==> config.mk <==
export PLATFORM = asap7
export DESIGN_NAME = nl_carry_gen_flat
export DESIGN_NICKNAME = d
export VERILOG_FILES = /design/src/rtl/nl_carry_gen_if.sv /design/src/rtl/nl_carry_gen.sv /design/src/flat_wrapper.sv
export SDC_FILE = /design/constraint.sdc
export NUM_CORES = 1
export LEC_CHECK = 0
export BUFFER_PORTS_ARGS = -buffer_cell BUFx2_ASAP7_75t_R
export CAP_MARGIN = 10
export CORE_MARGIN = 0.5
export CORE_UTILIZATION = 35
export CORNER = BC
export CTS_CLUSTER_SIZE = 14
export DETAILED_ROUTE_END_ITERATION = 6
export GPL_TIMING_DRIVEN = 0
export PLACE_DENSITY = 0.65
export SETUP_SLACK_MARGIN = 40.0
export SYNTH_ARGS = -nofsm -noshare
export SYNTH_HDL_FRONTEND = slang
export SYNTH_SLANG_ARGS = --single-unit
==> constraint.sdc <==
# times in ps, capacitances in fF
create_clock -name clk -period 490 [get_ports clk]
set_clock_uncertainty 5 [all_clocks]
set_input_delay 98 -clock clk [delete_from_list [all_inputs] [get_ports clk]]
set_output_delay 98 -clock clk [all_outputs]
set_load 0.5 [all_outputs]
==> src/rtl/nl_carry_gen_if.sv <==
// Handshake bundle between the operand source, nl_carry_gen and the linear XOR network.
// Optional `cout` member exists only when NL_CARRY_OUT_EN is defined.
interface nl_carry_gen_if #(
  parameter int N = 32
);
  logic             in_valid;
  logic             in_ready;
  logic [N-1:0]     a;
  logic [N-1:0]     b;
  logic             out_valid;
  logic             out_ready;
  logic [3*N-6:0]   nl;
  logic             busy;
`ifdef NL_CARRY_OUT_EN
  logic             cout;

  modport master (
    output in_valid, a, b, out_ready,
    input  in_ready, out_valid, nl, busy, cout
  );

  modport slave (
    input  in_valid, a, b, out_ready,
    output in_ready, out_valid, nl, busy, cout
  );
`else
  modport master (
    output in_valid, a, b, out_ready,
    input  in_ready, out_valid, nl, busy
  );

  modport slave (
    input  in_valid, a, b, out_ready,
    output in_ready, out_valid, nl, busy
  );
`endif
endinterface

==> src/rtl/nl_carry_gen.sv <==
// Multi-cycle generator of the AND-term vector nl, walking the carry chain BPC positions per cycle.
// Define NL_CARRY_OUT_EN to add the carry out of bit N-1 (bus.cout).
module nl_carry_gen #(
  parameter int N   = 32,
  parameter int BPC = 4
) (
  input  logic         clk,
  input  logic         rst_n,
  nl_carry_gen_if.slave bus
);

  localparam int NLW = 3*N - 5;
  localparam int PW  = $clog2(N) + 1;
`ifdef NL_CARRY_OUT_EN
  localparam int OP_MSB = N - 1;
`else
  localparam int OP_MSB = N - 2;
`endif

  typedef enum logic [1:0] {IDLE, RUN, DONE} state_t;

  state_t            state_q, state_d;
  logic [OP_MSB:1]   a_q, a_d, b_q, b_d;
  logic              carry_q, carry_d;
  logic [PW-1:0]     pos_q, pos_d;
  logic [NLW-1:0]    nl_q, nl_d, nl_run;

  logic [PW-1:0]     pos_end, last_pos;
  logic              last_chunk, chunk_carry;
  logic [N-2:1]      wr_en, c_in, c_out, t_ab, t_ac, t_bc, last_sel;

  // Chunk window: positions pos_q .. pos_end, clipped at N-2.
  assign pos_end    = pos_q + PW'(BPC - 1);
  assign last_chunk = (pos_end >= PW'(N - 2));
  assign last_pos   = last_chunk ? PW'(N - 2) : pos_end;
  assign nl_run[0]  = nl_q[0];

  generate
    for (genvar gi = 1; gi <= N - 2; gi++) begin : g_pos
      // The chunk's first position takes the registered carry; later ones chain combinationally.
      if (gi == 1) begin : g_first
        assign c_in[gi] = carry_q;
      end else begin : g_rest
        assign c_in[gi] = (pos_q == PW'(gi)) ? carry_q : c_out[gi-1];
      end
      assign t_ab[gi]     = a_q[gi] & b_q[gi];
      assign t_ac[gi]     = a_q[gi] & c_in[gi];
      assign t_bc[gi]     = b_q[gi] & c_in[gi];
      assign c_out[gi]    = t_ab[gi] ^ t_ac[gi] ^ t_bc[gi];
      assign wr_en[gi]    = (pos_q <= PW'(gi)) && (PW'(gi) <= pos_end);
      assign last_sel[gi] = (last_pos == PW'(gi));
      assign nl_run[3*gi-2 +: 3] = wr_en[gi] ? {t_bc[gi], t_ac[gi], t_ab[gi]}
                                             : nl_q[3*gi-2 +: 3];
    end
  endgenerate

  assign chunk_carry = |(last_sel & c_out);

`ifdef NL_CARRY_OUT_EN
  logic cout_q, cout_d;
  logic msb_carry;

  assign msb_carry = (a_q[N-1] & b_q[N-1]) | (a_q[N-1] & c_out[N-2]) | (b_q[N-1] & c_out[N-2]);
  assign bus.cout  = cout_q;
`endif

  always_comb begin
    state_d = state_q;
    a_d     = a_q;
    b_d     = b_q;
    carry_d = carry_q;
    pos_d   = pos_q;
    nl_d    = nl_q;
`ifdef NL_CARRY_OUT_EN
    cout_d  = cout_q;
`endif
    case (state_q)
      IDLE: begin
        if (bus.in_valid) begin
          a_d       = bus.a[OP_MSB:1];
          b_d       = bus.b[OP_MSB:1];
          nl_d[0]   = bus.a[0] & bus.b[0];
          carry_d   = bus.a[0] & bus.b[0];
          pos_d     = PW'(1);
          state_d   = RUN;
        end
      end
      RUN: begin
        nl_d    = nl_run;
        carry_d = chunk_carry;
        pos_d   = pos_q + PW'(BPC);
        if (last_chunk) begin
          state_d = DONE;
`ifdef NL_CARRY_OUT_EN
          cout_d  = msb_carry;
`endif
        end
      end
      DONE: begin
        if (bus.out_ready) begin
          state_d = IDLE;
        end
      end
      default: state_d = IDLE;
    endcase
  end

  always_ff @(posedge clk or negedge rst_n) begin
    if (!rst_n) begin
      state_q <= IDLE;
      a_q     <= '0;
      b_q     <= '0;
      carry_q <= 1'b0;
      pos_q   <= '0;
      nl_q    <= '0;
`ifdef NL_CARRY_OUT_EN
      cout_q  <= 1'b0;
`endif
    end else begin
      state_q <= state_d;
      a_q     <= a_d;
      b_q     <= b_d;
      carry_q <= carry_d;
      pos_q   <= pos_d;
      nl_q    <= nl_d;
`ifdef NL_CARRY_OUT_EN
      cout_q  <= cout_d;
`endif
    end
  end

  assign bus.in_ready  = (state_q == IDLE);
  assign bus.out_valid = (state_q == DONE);
  assign bus.busy      = (state_q != IDLE);
  assign bus.nl        = nl_q;

endmodule
==> src/flat_wrapper.sv <==
// flat-port wrapper written by rule: the top's interface ports become plain ports
module nl_carry_gen_flat 
#(
  parameter int N   = 32,
  parameter int BPC = 4
)
  (clk, rst_n, bus_in_valid, bus_a, bus_b, bus_out_ready, bus_in_ready, bus_out_valid, bus_nl, bus_busy);
  nl_carry_gen_if #(.N(N)) bus_i ();
  input  logic clk;
  input  logic rst_n;
  input wire logic [$bits(bus_i.in_valid)-1:0] bus_in_valid;
  input wire logic [$bits(bus_i.a)-1:0] bus_a;
  input wire logic [$bits(bus_i.b)-1:0] bus_b;
  input wire logic [$bits(bus_i.out_ready)-1:0] bus_out_ready;
  output wire logic [$bits(bus_i.in_ready)-1:0] bus_in_ready;
  output wire logic [$bits(bus_i.out_valid)-1:0] bus_out_valid;
  output wire logic [$bits(bus_i.nl)-1:0] bus_nl;
  output wire logic [$bits(bus_i.busy)-1:0] bus_busy;
  assign bus_i.in_valid = bus_in_valid;
  assign bus_i.a = bus_a;
  assign bus_i.b = bus_b;
  assign bus_i.out_ready = bus_out_ready;
  assign bus_in_ready = bus_i.in_ready;
  assign bus_out_valid = bus_i.out_valid;
  assign bus_nl = bus_i.nl;
  assign bus_busy = bus_i.busy;
  nl_carry_gen #(.N(N), .BPC(BPC)) u_core (.clk(clk), .rst_n(rst_n), .bus(bus_i));
endmodule
==> qor.csv, run 1 <==
metric,value,unit
vias in the first global route,8859,
min setup slack post-route,-93.10,ps
Fill cells,1870,
Worst Setup Start Kind,flop,
syn avg cell area,0.1420,µm²
CTS tree,built,
Top Ports,162,
"Seq/Total Area, Yosys",47.80,%
endpoints failing setup,15,
# rows,70,
leakage power,77.13,nW
M4 routed WL,322,µm
Most used DFF post-synth,DFFASRHQNx1,
Via density,7.128,
pwr dens,19100,nW/µm²
Die Ht,19.98,µm
H-tree Lvls,4,
DRC,0,
drt wl/cell,2.265,µm
final hold viol count,0,
Final HPWL DP,2.346,mm
Initial Util,35.30,%
fin crit period,583.1,ps
grt ovf,0,
initial drt markers,212,
RSZ-0062 raised after global routing,yes,
global-route wire length before repair,4.846,mm
post-synth top area cell,DFFASRHQNx1,
Core ar.,357.2,µm²
Clock Root Buffer,BUFx4,
"flops & latches, synth",159,
clock slew at reported path FFs,15,ps
nets,1322,
Synth cell types,39,
Detail Route Antenna Nets,0,
clk sinks,159,
M2 WL,1.270,mm
most frequent cells in the layout,"BUFx2 (200), DFFASRHQNx1 (159), TIEHIx1 (159)",
n_diodes,0,
Max Freq,1715,MHz
final core occ,44.04,%
Crit Path Class,flop to flop,
Die Width,19.98,µm
"Async S/R FF share, synth",100.0,%
Synth warnings,1,
failing checks,negative setup slack,
I/O Buffers,159,
post-route setup TNS,-872.6,ps
Peak supply drop,5.902,mV
"most common cell after layout, fill and taps aside",BUFx2,
largest net degree at the start of global routing,60,
Worst Hold Class,flop to flop,
M3 routed WL,1.515,mm
Num CTS Buffers,17,
headroom to the max-slew limit,60.48,%
maxcap violations,0,
Worst setup EP type,flop,
Max Fanout on Critical Path,4,
share of the synthesized area in the top cell type,47.80,%
WP data required,534,ps
Post-Syn Area,126.1,µm²
clock latency on the worst-skew pair,65,ps
ratio of cells with drive above 1 in the final layout,30.41,%
status,"complete, but fails checks",
Final period util,119.0,%
Worst Tran Pin Value,126.5,ps
hold_buf cts,0,
routed via count,10020,
clk buf depth,2,
gr usage total,9.637,%
WL final,3.184,mm
die area,399.2,µm²
gpl congestion,0.5756,
Layout Area Growth over Synthesis,24.78,%
First-pass DRT Iterations,4,
Synth area leaders,"DFFASRHQNx1 (48%), AO21x1 (7.5%), OAI21x1 (6.6%)",
Syn Inst Count,888,
Final Slew Violations,0,
CP arrival,627,ps
## sequential cells by signal, indices dropped and copies added, names as in the netlist
signal / count
u_core.bus.nl: 91
u_core.a_q: 30
u_core.b_q: 30
u_core.pos_q: 5
u_core.state_q: 2
u_core.carry_q: 1
## layer usage
metal / vias up / part of all wire (%) / global-route usage [%]
M7: - / 0 / 0
M6: 0 / 0 / 0
M5: 0 / 2.4 / 2.066
M4: 100 / 10 / 2.742
M3: 706 / 48 / 18.34
M2: 5615 / 40 / 24.21
M1: 3601 / - / -
## worst max-delay path, stage by stage (launching register included)
cell	delay (ps)
DFFASRHQNx1	46
BUFx3	17
NAND2x2	8
OR4x1	34
OA22x2	22
OR3x1	23
AO32x1	27
AO221x2	26
AO21x2	20
AOI221x1	16
OA31x2	29
AOI221x1	15
OR4x1	32
AND5x1	19
OR3x1	25
AND2x2	19
AO221x1	23
OA211x2	27
OR3x1	23
OA222x2	28
OR3x1	23
AND3x4	21
MAJx2	24
OAI22x1	11
## path summary, 6_finish.rpt
| kind | endpoint | cells past startpoint | slack [ps] | from |
|---|---|---|---|---|
| worst max register to register | u_core.bus.nl[90]$_DFFE_PN0P_ | 23 | -93 | u_core.pos_q[5]$_DFFE_PN0P_ |
| worst max-delay path | u_core.bus.nl[90]$_DFFE_PN0P_ | 23 | -93 | u_core.pos_q[5]$_DFFE_PN0P_ |
| worst min-delay path | u_core.bus.nl[51]$_DFFE_PN0P_ | 1 | 33 | u_core.bus.nl[51]$_DFFE_PN0P_ |
| max in group asynchronous | u_core.a_q[12]$_DFFE_PN0P_ | 3 | 356 | rst_n |
| worst min register to register | u_core.bus.nl[51]$_DFFE_PN0P_ | 1 | 33 | u_core.bus.nl[51]$_DFFE_PN0P_ |
| min in group asynchronous | u_core.a_q[2]$_DFFE_PN0P_ | 2 | 42 | rst_n |
## cells in the mapped netlist, types with 12 or more instances
master,n
INVx1,106
OA211x2,16
BUFx2,40
OAI22x1,14
OAI21x1,71
NOR2x1,71
AO21x1,108
DFFASRHQNx1,159
MAJx2,15
AND3x1,40
NAND2x1,33
AND2x2,32
OA21x2,12
OR2x2,23
OR3x1,81
## cells by family after synthesis
group	count (synthesis)	share of synthesized area (%)
buffers and inverters	154	6.649
flip-flops	159	47.80
XOR/XNOR	1	0.1272
AND/OR/NAND/NOR	293	20.58
adder cells (fa/ha/maj)	15	1.561
AO/OA/AOI/OAI	265	23.24
other	1	0.03469
## repair_timing
item | in CTS | in global routing
gates resized for setup | 4 | 1
setup buffers | 19 | 8
endpoints found under the setup margin | 21 | 21
pin swaps | 32 | 6
## cell type report
class	instances	area (µm²)	share of cell area [%]
repair buffers	189	14.93	9.489
multi-input cells	574	57.61	36.61
inverters	107	4.739	3.012
clock inverters	7	0.5978	0.3799
well taps	140	4.082	2.595
clock buffers	24	4.505	2.863
plain buffers	47	3.645	2.317
flip-flops and latches	159	60.27	38.31
tie cells	159	6.955	4.420
## through the flow
step | hold slack, ps | setup slack [ps] | total power [mW] | instance area [µm²] | std cells
2_1_floorplan | 31.83 | -72.71 | 2.129 | 133.1 | 1046
3_3_place_gp | 32.83 | -116.3 | 2.440 | 148.7 | 1345
3_5_place_dp | 33.02 | -115.5 | 2.455 | 149.7 | 1348
4_1_cts | 33.21 | -89.57 | 2.971 | 156.6 | 1398
5_1_grt | 34.04 | -108.2 | 3.106 | 157.3 | 1406
6_report | 33.17 | -93.10 | 3.005 | 157.3 | 1406
## where the power goes
part	leakage, nW	total [mW]	internal, mW	switching, mW
clock	4.65	0.456	0.261	0.195
sequential	17.4	0.963	0.737	0.226
combinational	55.1	1.59	0.800	0.786
(Power assumes the default switching activity.)
==> run 2: changes to the inputs <==
--- a/config.mk
+++ b/config.mk
@@ -8,13 +8,13 @@
 export BUFFER_PORTS_ARGS = -buffer_cell BUFx2_ASAP7_75t_R
 export CAP_MARGIN = 10
 export CORE_MARGIN = 0.5
-export CORE_UTILIZATION = 35
+export CORE_UTILIZATION = 52
 export CORNER = BC
 export CTS_CLUSTER_SIZE = 14
 export DETAILED_ROUTE_END_ITERATION = 6
 export GPL_TIMING_DRIVEN = 0
-export PLACE_DENSITY = 0.65
-export SETUP_SLACK_MARGIN = 40.0
+export PLACE_DENSITY = 0.87
+export SETUP_SLACK_MARGIN = 5.0
 export SYNTH_ARGS = -nofsm -noshare
 export SYNTH_HDL_FRONTEND = slang
 export SYNTH_SLANG_ARGS = --single-unit
==> constraint.sdc (replaced) <==
# times in ps, capacitances in fF
create_clock -name clk -period 520 [get_ports clk]
set_clock_uncertainty 5 [all_clocks]
set_input_delay 104 -clock clk [delete_from_list [all_inputs] [get_ports clk]]
set_output_delay 104 -clock clk [all_outputs]
set_load 0.5 [all_outputs]
==> qor.csv, run 2 (synthesized netlist as in run 1, its figures left out) <==
metric,value,unit
status,"complete, but fails checks",
failing checks,negative setup slack,
crit path capture,u_core.bus.nl[89]$_DFFE_PN0P_,
vias in the first global route,8994,
clock latency on the worst-skew pair,67,ps
Final HPWL DP,2.158,mm
M4 routed WL,438,µm
clk sinks,159,
CTS tree,built,
headroom to the max-slew limit,58.01,%
reg2reg start,u_core.pos_q[4]$_DFFE_PN0P_,
CP arrival,628,ps
Reg area,60.27,µm²
stages on the worst setup path,23,
Top Metal Used,M6,
"most common cell after layout, fill and taps aside",BUFx2,
Worst Tran Pin Value,134.4,ps
Die Ht,16.57,µm
gr usage total,12.98,%
critical path launch point,u_core.pos_q[4]$_DFFE_PN0P_,
most frequent cells in the layout,"BUFx2 (203), DFFASRHQNx1 (159), TIEHIx1 (159)",
WP data required,561,ps
grt ovf,0,
# rows,57,
die area,274.6,µm²
clock slew at reported path FFs,12,ps
pwr dens,17960,nW/µm²
Detail Route Antenna Nets,0,
Clock Root Buffer,BUFx4,
Via density,7.245,
global-route wire length before repair,4.583,mm
M2 WL,945,µm
"Slowest-stage cell, CP",DFFASRHQNx1,
largest net degree at the start of global routing,63,
Largest register FFs,91,
Top Ports,162,
WL final,2.935,mm
initial drt markers,285,
DRC,0,
RSZ-0062 raised after global routing,yes,
fin crit period,587.0,ps
Crit path largest cell delay,43,ps
Peak supply drop,6.138,mV
hold_buf cts,0,
Final period util,112.9,%
drt wl/cell,2.124,µm
gpl congestion,0.5770,
H-tree Lvls,4,
FF-to-FF path depth,23,
M3 routed WL,1.462,mm
worst path bufs/invs,1,
final hold viol count,0,
Worst Setup Start Kind,flop,
Initial Util,52.86,%
Max Fanout on Critical Path,4,
Worst setup EP type,flop,
reg2reg end,u_core.bus.nl[89]$_DFFE_PN0P_,
routed via count,10010,
Fill cells,1207,
endpoints failing setup,11,
area of the multi-input gates,57.69,µm²
"reg-to-reg slack, setup",-67,ps
worst path cell trace,"BUFx6f, NAND2x2, OR4x1, OA211x2, AO31x2, AO32x1, AO221x2, AO21x1, AOI221x1, OA31x2, AOI221x1, OR4x1, AND5x1, OR3x1, AND2x2, AO221x1, OA211x2, OR3x1, OA222x2, OR3x1, AND3x4, MAJx2, OAI22x1",
n_diodes,0,
clk buf depth,2,
CP top delay family,compound AO/OA/AOI/OAI gates,
nets,1323,
ratio of cells with drive above 1 in the final layout,30.44,%
Core ar.,238.5,µm²
Crit Path Class,flop to flop,
Die Width,16.57,µm
leakage power,76.92,nW
maxcap violations,0,
First-pass DRT Iterations,7,
Layout Area Growth over Synthesis,24.14,%
Max Freq,1704,MHz
final design area excluding fillers,156.5,µm²
min setup slack post-route,-66.98,ps
most numerous cell on the critical path,OR3x1,
Num CTS Buffers,17,
Worst Hold Class,flop to flop,
I/O Buffers,159,
Final Slew Violations,0,
DP Worst Slack,-82.88,ps
area post-placement,148.6,µm²
run 2: cell types whose count changed in the layout (fill, tap and decap cells not counted), moves of 2 or more:
cell,change
AO21x1,+2
BUFx6f,+2
AO21x2,-2
BUFx2,+3
run 2: where the power goes:
group	internal, mW	switching [mW]
logic	0.749	0.742
registers	0.695	0.211
clock network	0.233	0.182
run 2: layout make-up:
type                            count  area share, %
Inverter                          107          3.037
Sequential cell                   159          38.51
Tap cell                          114          2.124
Clock buffer                       25          2.757
Clock inverter                      7         0.4098
Tie cell                          159          4.443
Timing Repair Buffer              190          9.463
Multi-Input combinational cell    574          36.86
Buffer                             47          2.403
run 2: metrics by stage:
stage | cells | hold slack (ps) | total power [mW] | util (%) | setup TNS (ps)
after floorplan | 1046 | 31.83 | 2.006 | - | -237.7
after global placement | 1319 | 32.78 | 2.277 | 62.04 | -656.8
after detailed placement | 1321 | 33.08 | 2.300 | 62.31 | -681.1
after CTS | 1376 | 33.33 | 2.775 | 65.40 | -340.9
after global routing | 1382 | 33.99 | 2.891 | 65.63 | -591.4
final | 1382 | 32.93 | 2.811 | 65.63 | -476.5
run 2: what timing repair did:
action / 4_1_cts / 5_1_grt
resized for setup: 7 / 1
setup buffers: 23 / 6
pin swaps: 26 / 16
endpoints found under the hold margin: 0 / 0
setup endpoints to repair: 13 / 13
run 2: worst min-delay path by stage:
| stage | startpoint | to | slack [ps] | cells after the start |
|---|---|---|---|---|
| floorplan | u_core.bus.nl[4]$_DFFE_PN0P_ | u_core.bus.nl[4]$_DFFE_PN0P_ | 32 | 1 |
| global placement | u_core.bus.nl[10]$_DFFE_PN0P_ | u_core.bus.nl[10]$_DFFE_PN0P_ | 33 | 1 |
| detailed placement | u_core.bus.nl[79]$_DFFE_PN0P_ | u_core.bus.nl[79]$_DFFE_PN0P_ | 33 | 1 |
| CTS | u_core.bus.nl[79]$_DFFE_PN0P_ | u_core.bus.nl[79]$_DFFE_PN0P_ | 33 | 1 |
| global route | u_core.bus.nl[30]$_DFFE_PN0P_ | u_core.bus.nl[30]$_DFFE_PN0P_ | 34 | 1 |
| finish | u_core.bus.nl[51]$_DFFE_PN0P_ | u_core.bus.nl[51]$_DFFE_PN0P_ | 33 | 1 |
run 2: metal layers:
| layer | track usage, % | vias to the layer above |
|---|---|---|
| M7 | 0 | - |
| M6 | 0 | 0 |
| M5 | 3.424 | 2 |
| M4 | 3.704 | 127 |
| M3 | 25.70 | 951 |
| M2 | 31.24 | 5328 |
| M1 | - | 3604 |
==> run 3: changes to the inputs <==
--- a/config.mk
+++ b/config.mk
@@ -13,6 +13,7 @@
 export CTS_CLUSTER_SIZE = 14
 export DETAILED_ROUTE_END_ITERATION = 6
 export GPL_TIMING_DRIVEN = 0
+export MAX_ROUTING_LAYER = M5
 export PLACE_DENSITY = 0.87
 export SETUP_SLACK_MARGIN = 5.0
 export SYNTH_ARGS = -nofsm -noshare
==> qor.csv, run 3 (synthesized netlist as in run 1, its figures left out) <==
metric,value,unit
Detail Route Antenna Nets,0,
H-tree Lvls,4,
headroom to the max-slew limit,59.46,%
Max Freq,1705,MHz
RSZ-0062 raised after global routing,yes,
Final Total Pwr,2.788,mW
CP arrival,629,ps
DP Worst Slack,-83.00,ps
gr usage total,16.86,%
Layout Area Growth over Synthesis,23.55,%
clock slew at reported path FFs,12,ps
reg2reg end,u_core.bus.nl[89]$_DFFE_PN0P_,
Initial Util,52.86,%
failing checks,negative setup slack,
Peak supply drop,6.091,mV
leakage power,76.26,nW
worst hold slack,32.94,ps
Num CTS Buffers,17,
Worst Hold Class,flop to flop,
DRC,0,
area post-placement,148.6,µm²
final design area excluding fillers,155.8,µm²
Largest register FFs,91,
pwr dens,17900,nW/µm²
clk sinks,159,
Post-Layout Cell Count,1375,
Reg area,60.27,µm²
Die Width,16.57,µm
most frequent cells in the layout,"BUFx2 (203), DFFASRHQNx1 (159), TIEHIx1 (159)",
routed via count,9933,
hold_buf cts,0,
final hold viol count,0,
vias in the first global route,8929,
WP data required,563,ps
Hold Path End,u_core.bus.nl[51]$_DFFE_PN0P_,
die area,274.6,µm²
Max Fanout on Critical Path,4,
n_diodes,0,
maxcap violations,0,
global-route wire length before repair,4.578,mm
ratio of cells with drive above 1 in the final layout,30.06,%
Placed Cells,1321,
largest net degree at the start of global routing,63,
"reg-to-reg slack, setup",-66,ps
min setup slack post-route,-66.47,ps
area of the multi-input gates,57.59,µm²
Top Ports,162,
clk buf depth,2,
Worst setup EP type,flop,
Core ar.,238.5,µm²
# rows,57,
Final Slew Violations,0,
nets,1316,
initial drt markers,311,
drt wl/cell,2.121,µm
grt ovf,0,
"most common cell after layout, fill and taps aside",BUFx2,
I/O Buffers,159,
Final HPWL DP,2.158,mm
fin crit period,586.5,ps
status,"complete, but fails checks",
cell depth of the worst hold path,1,
Worst Setup Start Kind,flop,
FF-to-FF path depth,23,
First-pass DRT Iterations,4,
Final period util,112.8,%
Worst Tran Pin Value,129.7,ps
reg2reg start,u_core.pos_q[4]$_DFFE_PN0P_,
Clock Root Buffer,BUFx4,
Die Ht,16.57,µm
min-delay src,u_core.bus.nl[51]$_DFFE_PN0P_,
Via density,7.224,
clock latency on the worst-skew pair,64,ps
final core occ,65.32,%
WL final,2.917,mm
Fill cells,1211,
Crit Path Class,flop to flop,
endpoints failing setup,11,
CTS tree,built,
gpl congestion,0.6122,
post-route setup TNS,-421.1,ps
-- run 3: final cells by class --
class                      count  share of cell area [%]
sequential                   159                   38.69
clock buffer                  25                   2.770
multi-input combinational    574                   36.97
inverter                     107                   3.051
timing repair buffer         183                   9.097
tie                          159                   4.464
clock inverter                 7                  0.4118
buffer                        47                   2.415
tap                          114                   2.134
-- run 3: worst max-delay path by stage --
stage,start,to,cells past startpoint
4_1_cts,u_core.b_q[2]$_DFFE_PN0P_,u_core.bus.nl[89]$_DFFE_PN0P_,22
6_report,u_core.pos_q[4]$_DFFE_PN0P_,u_core.bus.nl[89]$_DFFE_PN0P_,23
3_3_place_gp,u_core.pos_q[2]$_DFFE_PN0P_,u_core.bus.nl[89]$_DFFE_PN0P_,22
5_1_grt,u_core.a_q[1]$_DFFE_PN0P_,u_core.bus.nl[89]$_DFFE_PN0P_,22
3_5_place_dp,u_core.pos_q[2]$_DFFE_PN0P_,u_core.bus.nl[90]$_DFFE_PN0P_,22
2_1_floorplan,u_core.pos_q[2]$_DFFE_PN0P_,u_core.bus.nl[89]$_DFFE_PN0P_,22
-- run 3: report_power, final --
part,internal (mW),total (mW),leakage [nW],switching [mW]
Sequential,0.695,0.906,17.4,0.211
Combinational,0.731,1.47,54.4,0.736
Clock,0.233,0.415,4.45,0.183
-- run 3: worst max-delay path, stage by stage (launching register included) --
cell and delay, ps:
DFFASRHQNx1 43, BUFx6f 16, NAND2x2 8, OR4x1 33, OA211x2 31, AO31x2 16
AO32x1 23, AO221x2 26, AO21x1 20, AOI221x1 19, OA31x2 30, AOI221x1 16
OR4x1 33, AND5x1 20, OR3x1 26, AND2x2 20, AO221x1 21, OA211x2 26
OR3x1 22, OA222x2 28, OR3x1 24, AND3x4 21, MAJx2 23, OAI22x1 12
-- run 3: metal layers --
metal,track usage [%],vias to the layer above,routed length (µm)
M4,3.169,122,403
M6,-,0,0
M3,25.65,879,1456
M1,-,3590,-
M2,31.70,5342,971
M7,-,-,0
M5,3.424,0,86
-- run 3: what timing repair did --
action / 4_1_cts / 5_1_grt
setup buffers: 18 / 4
resized for setup: 6 / 1
setup endpoints to repair: 13 / 13
endpoints found under the hold margin: 0 / 0
pin swaps: 25 / 14
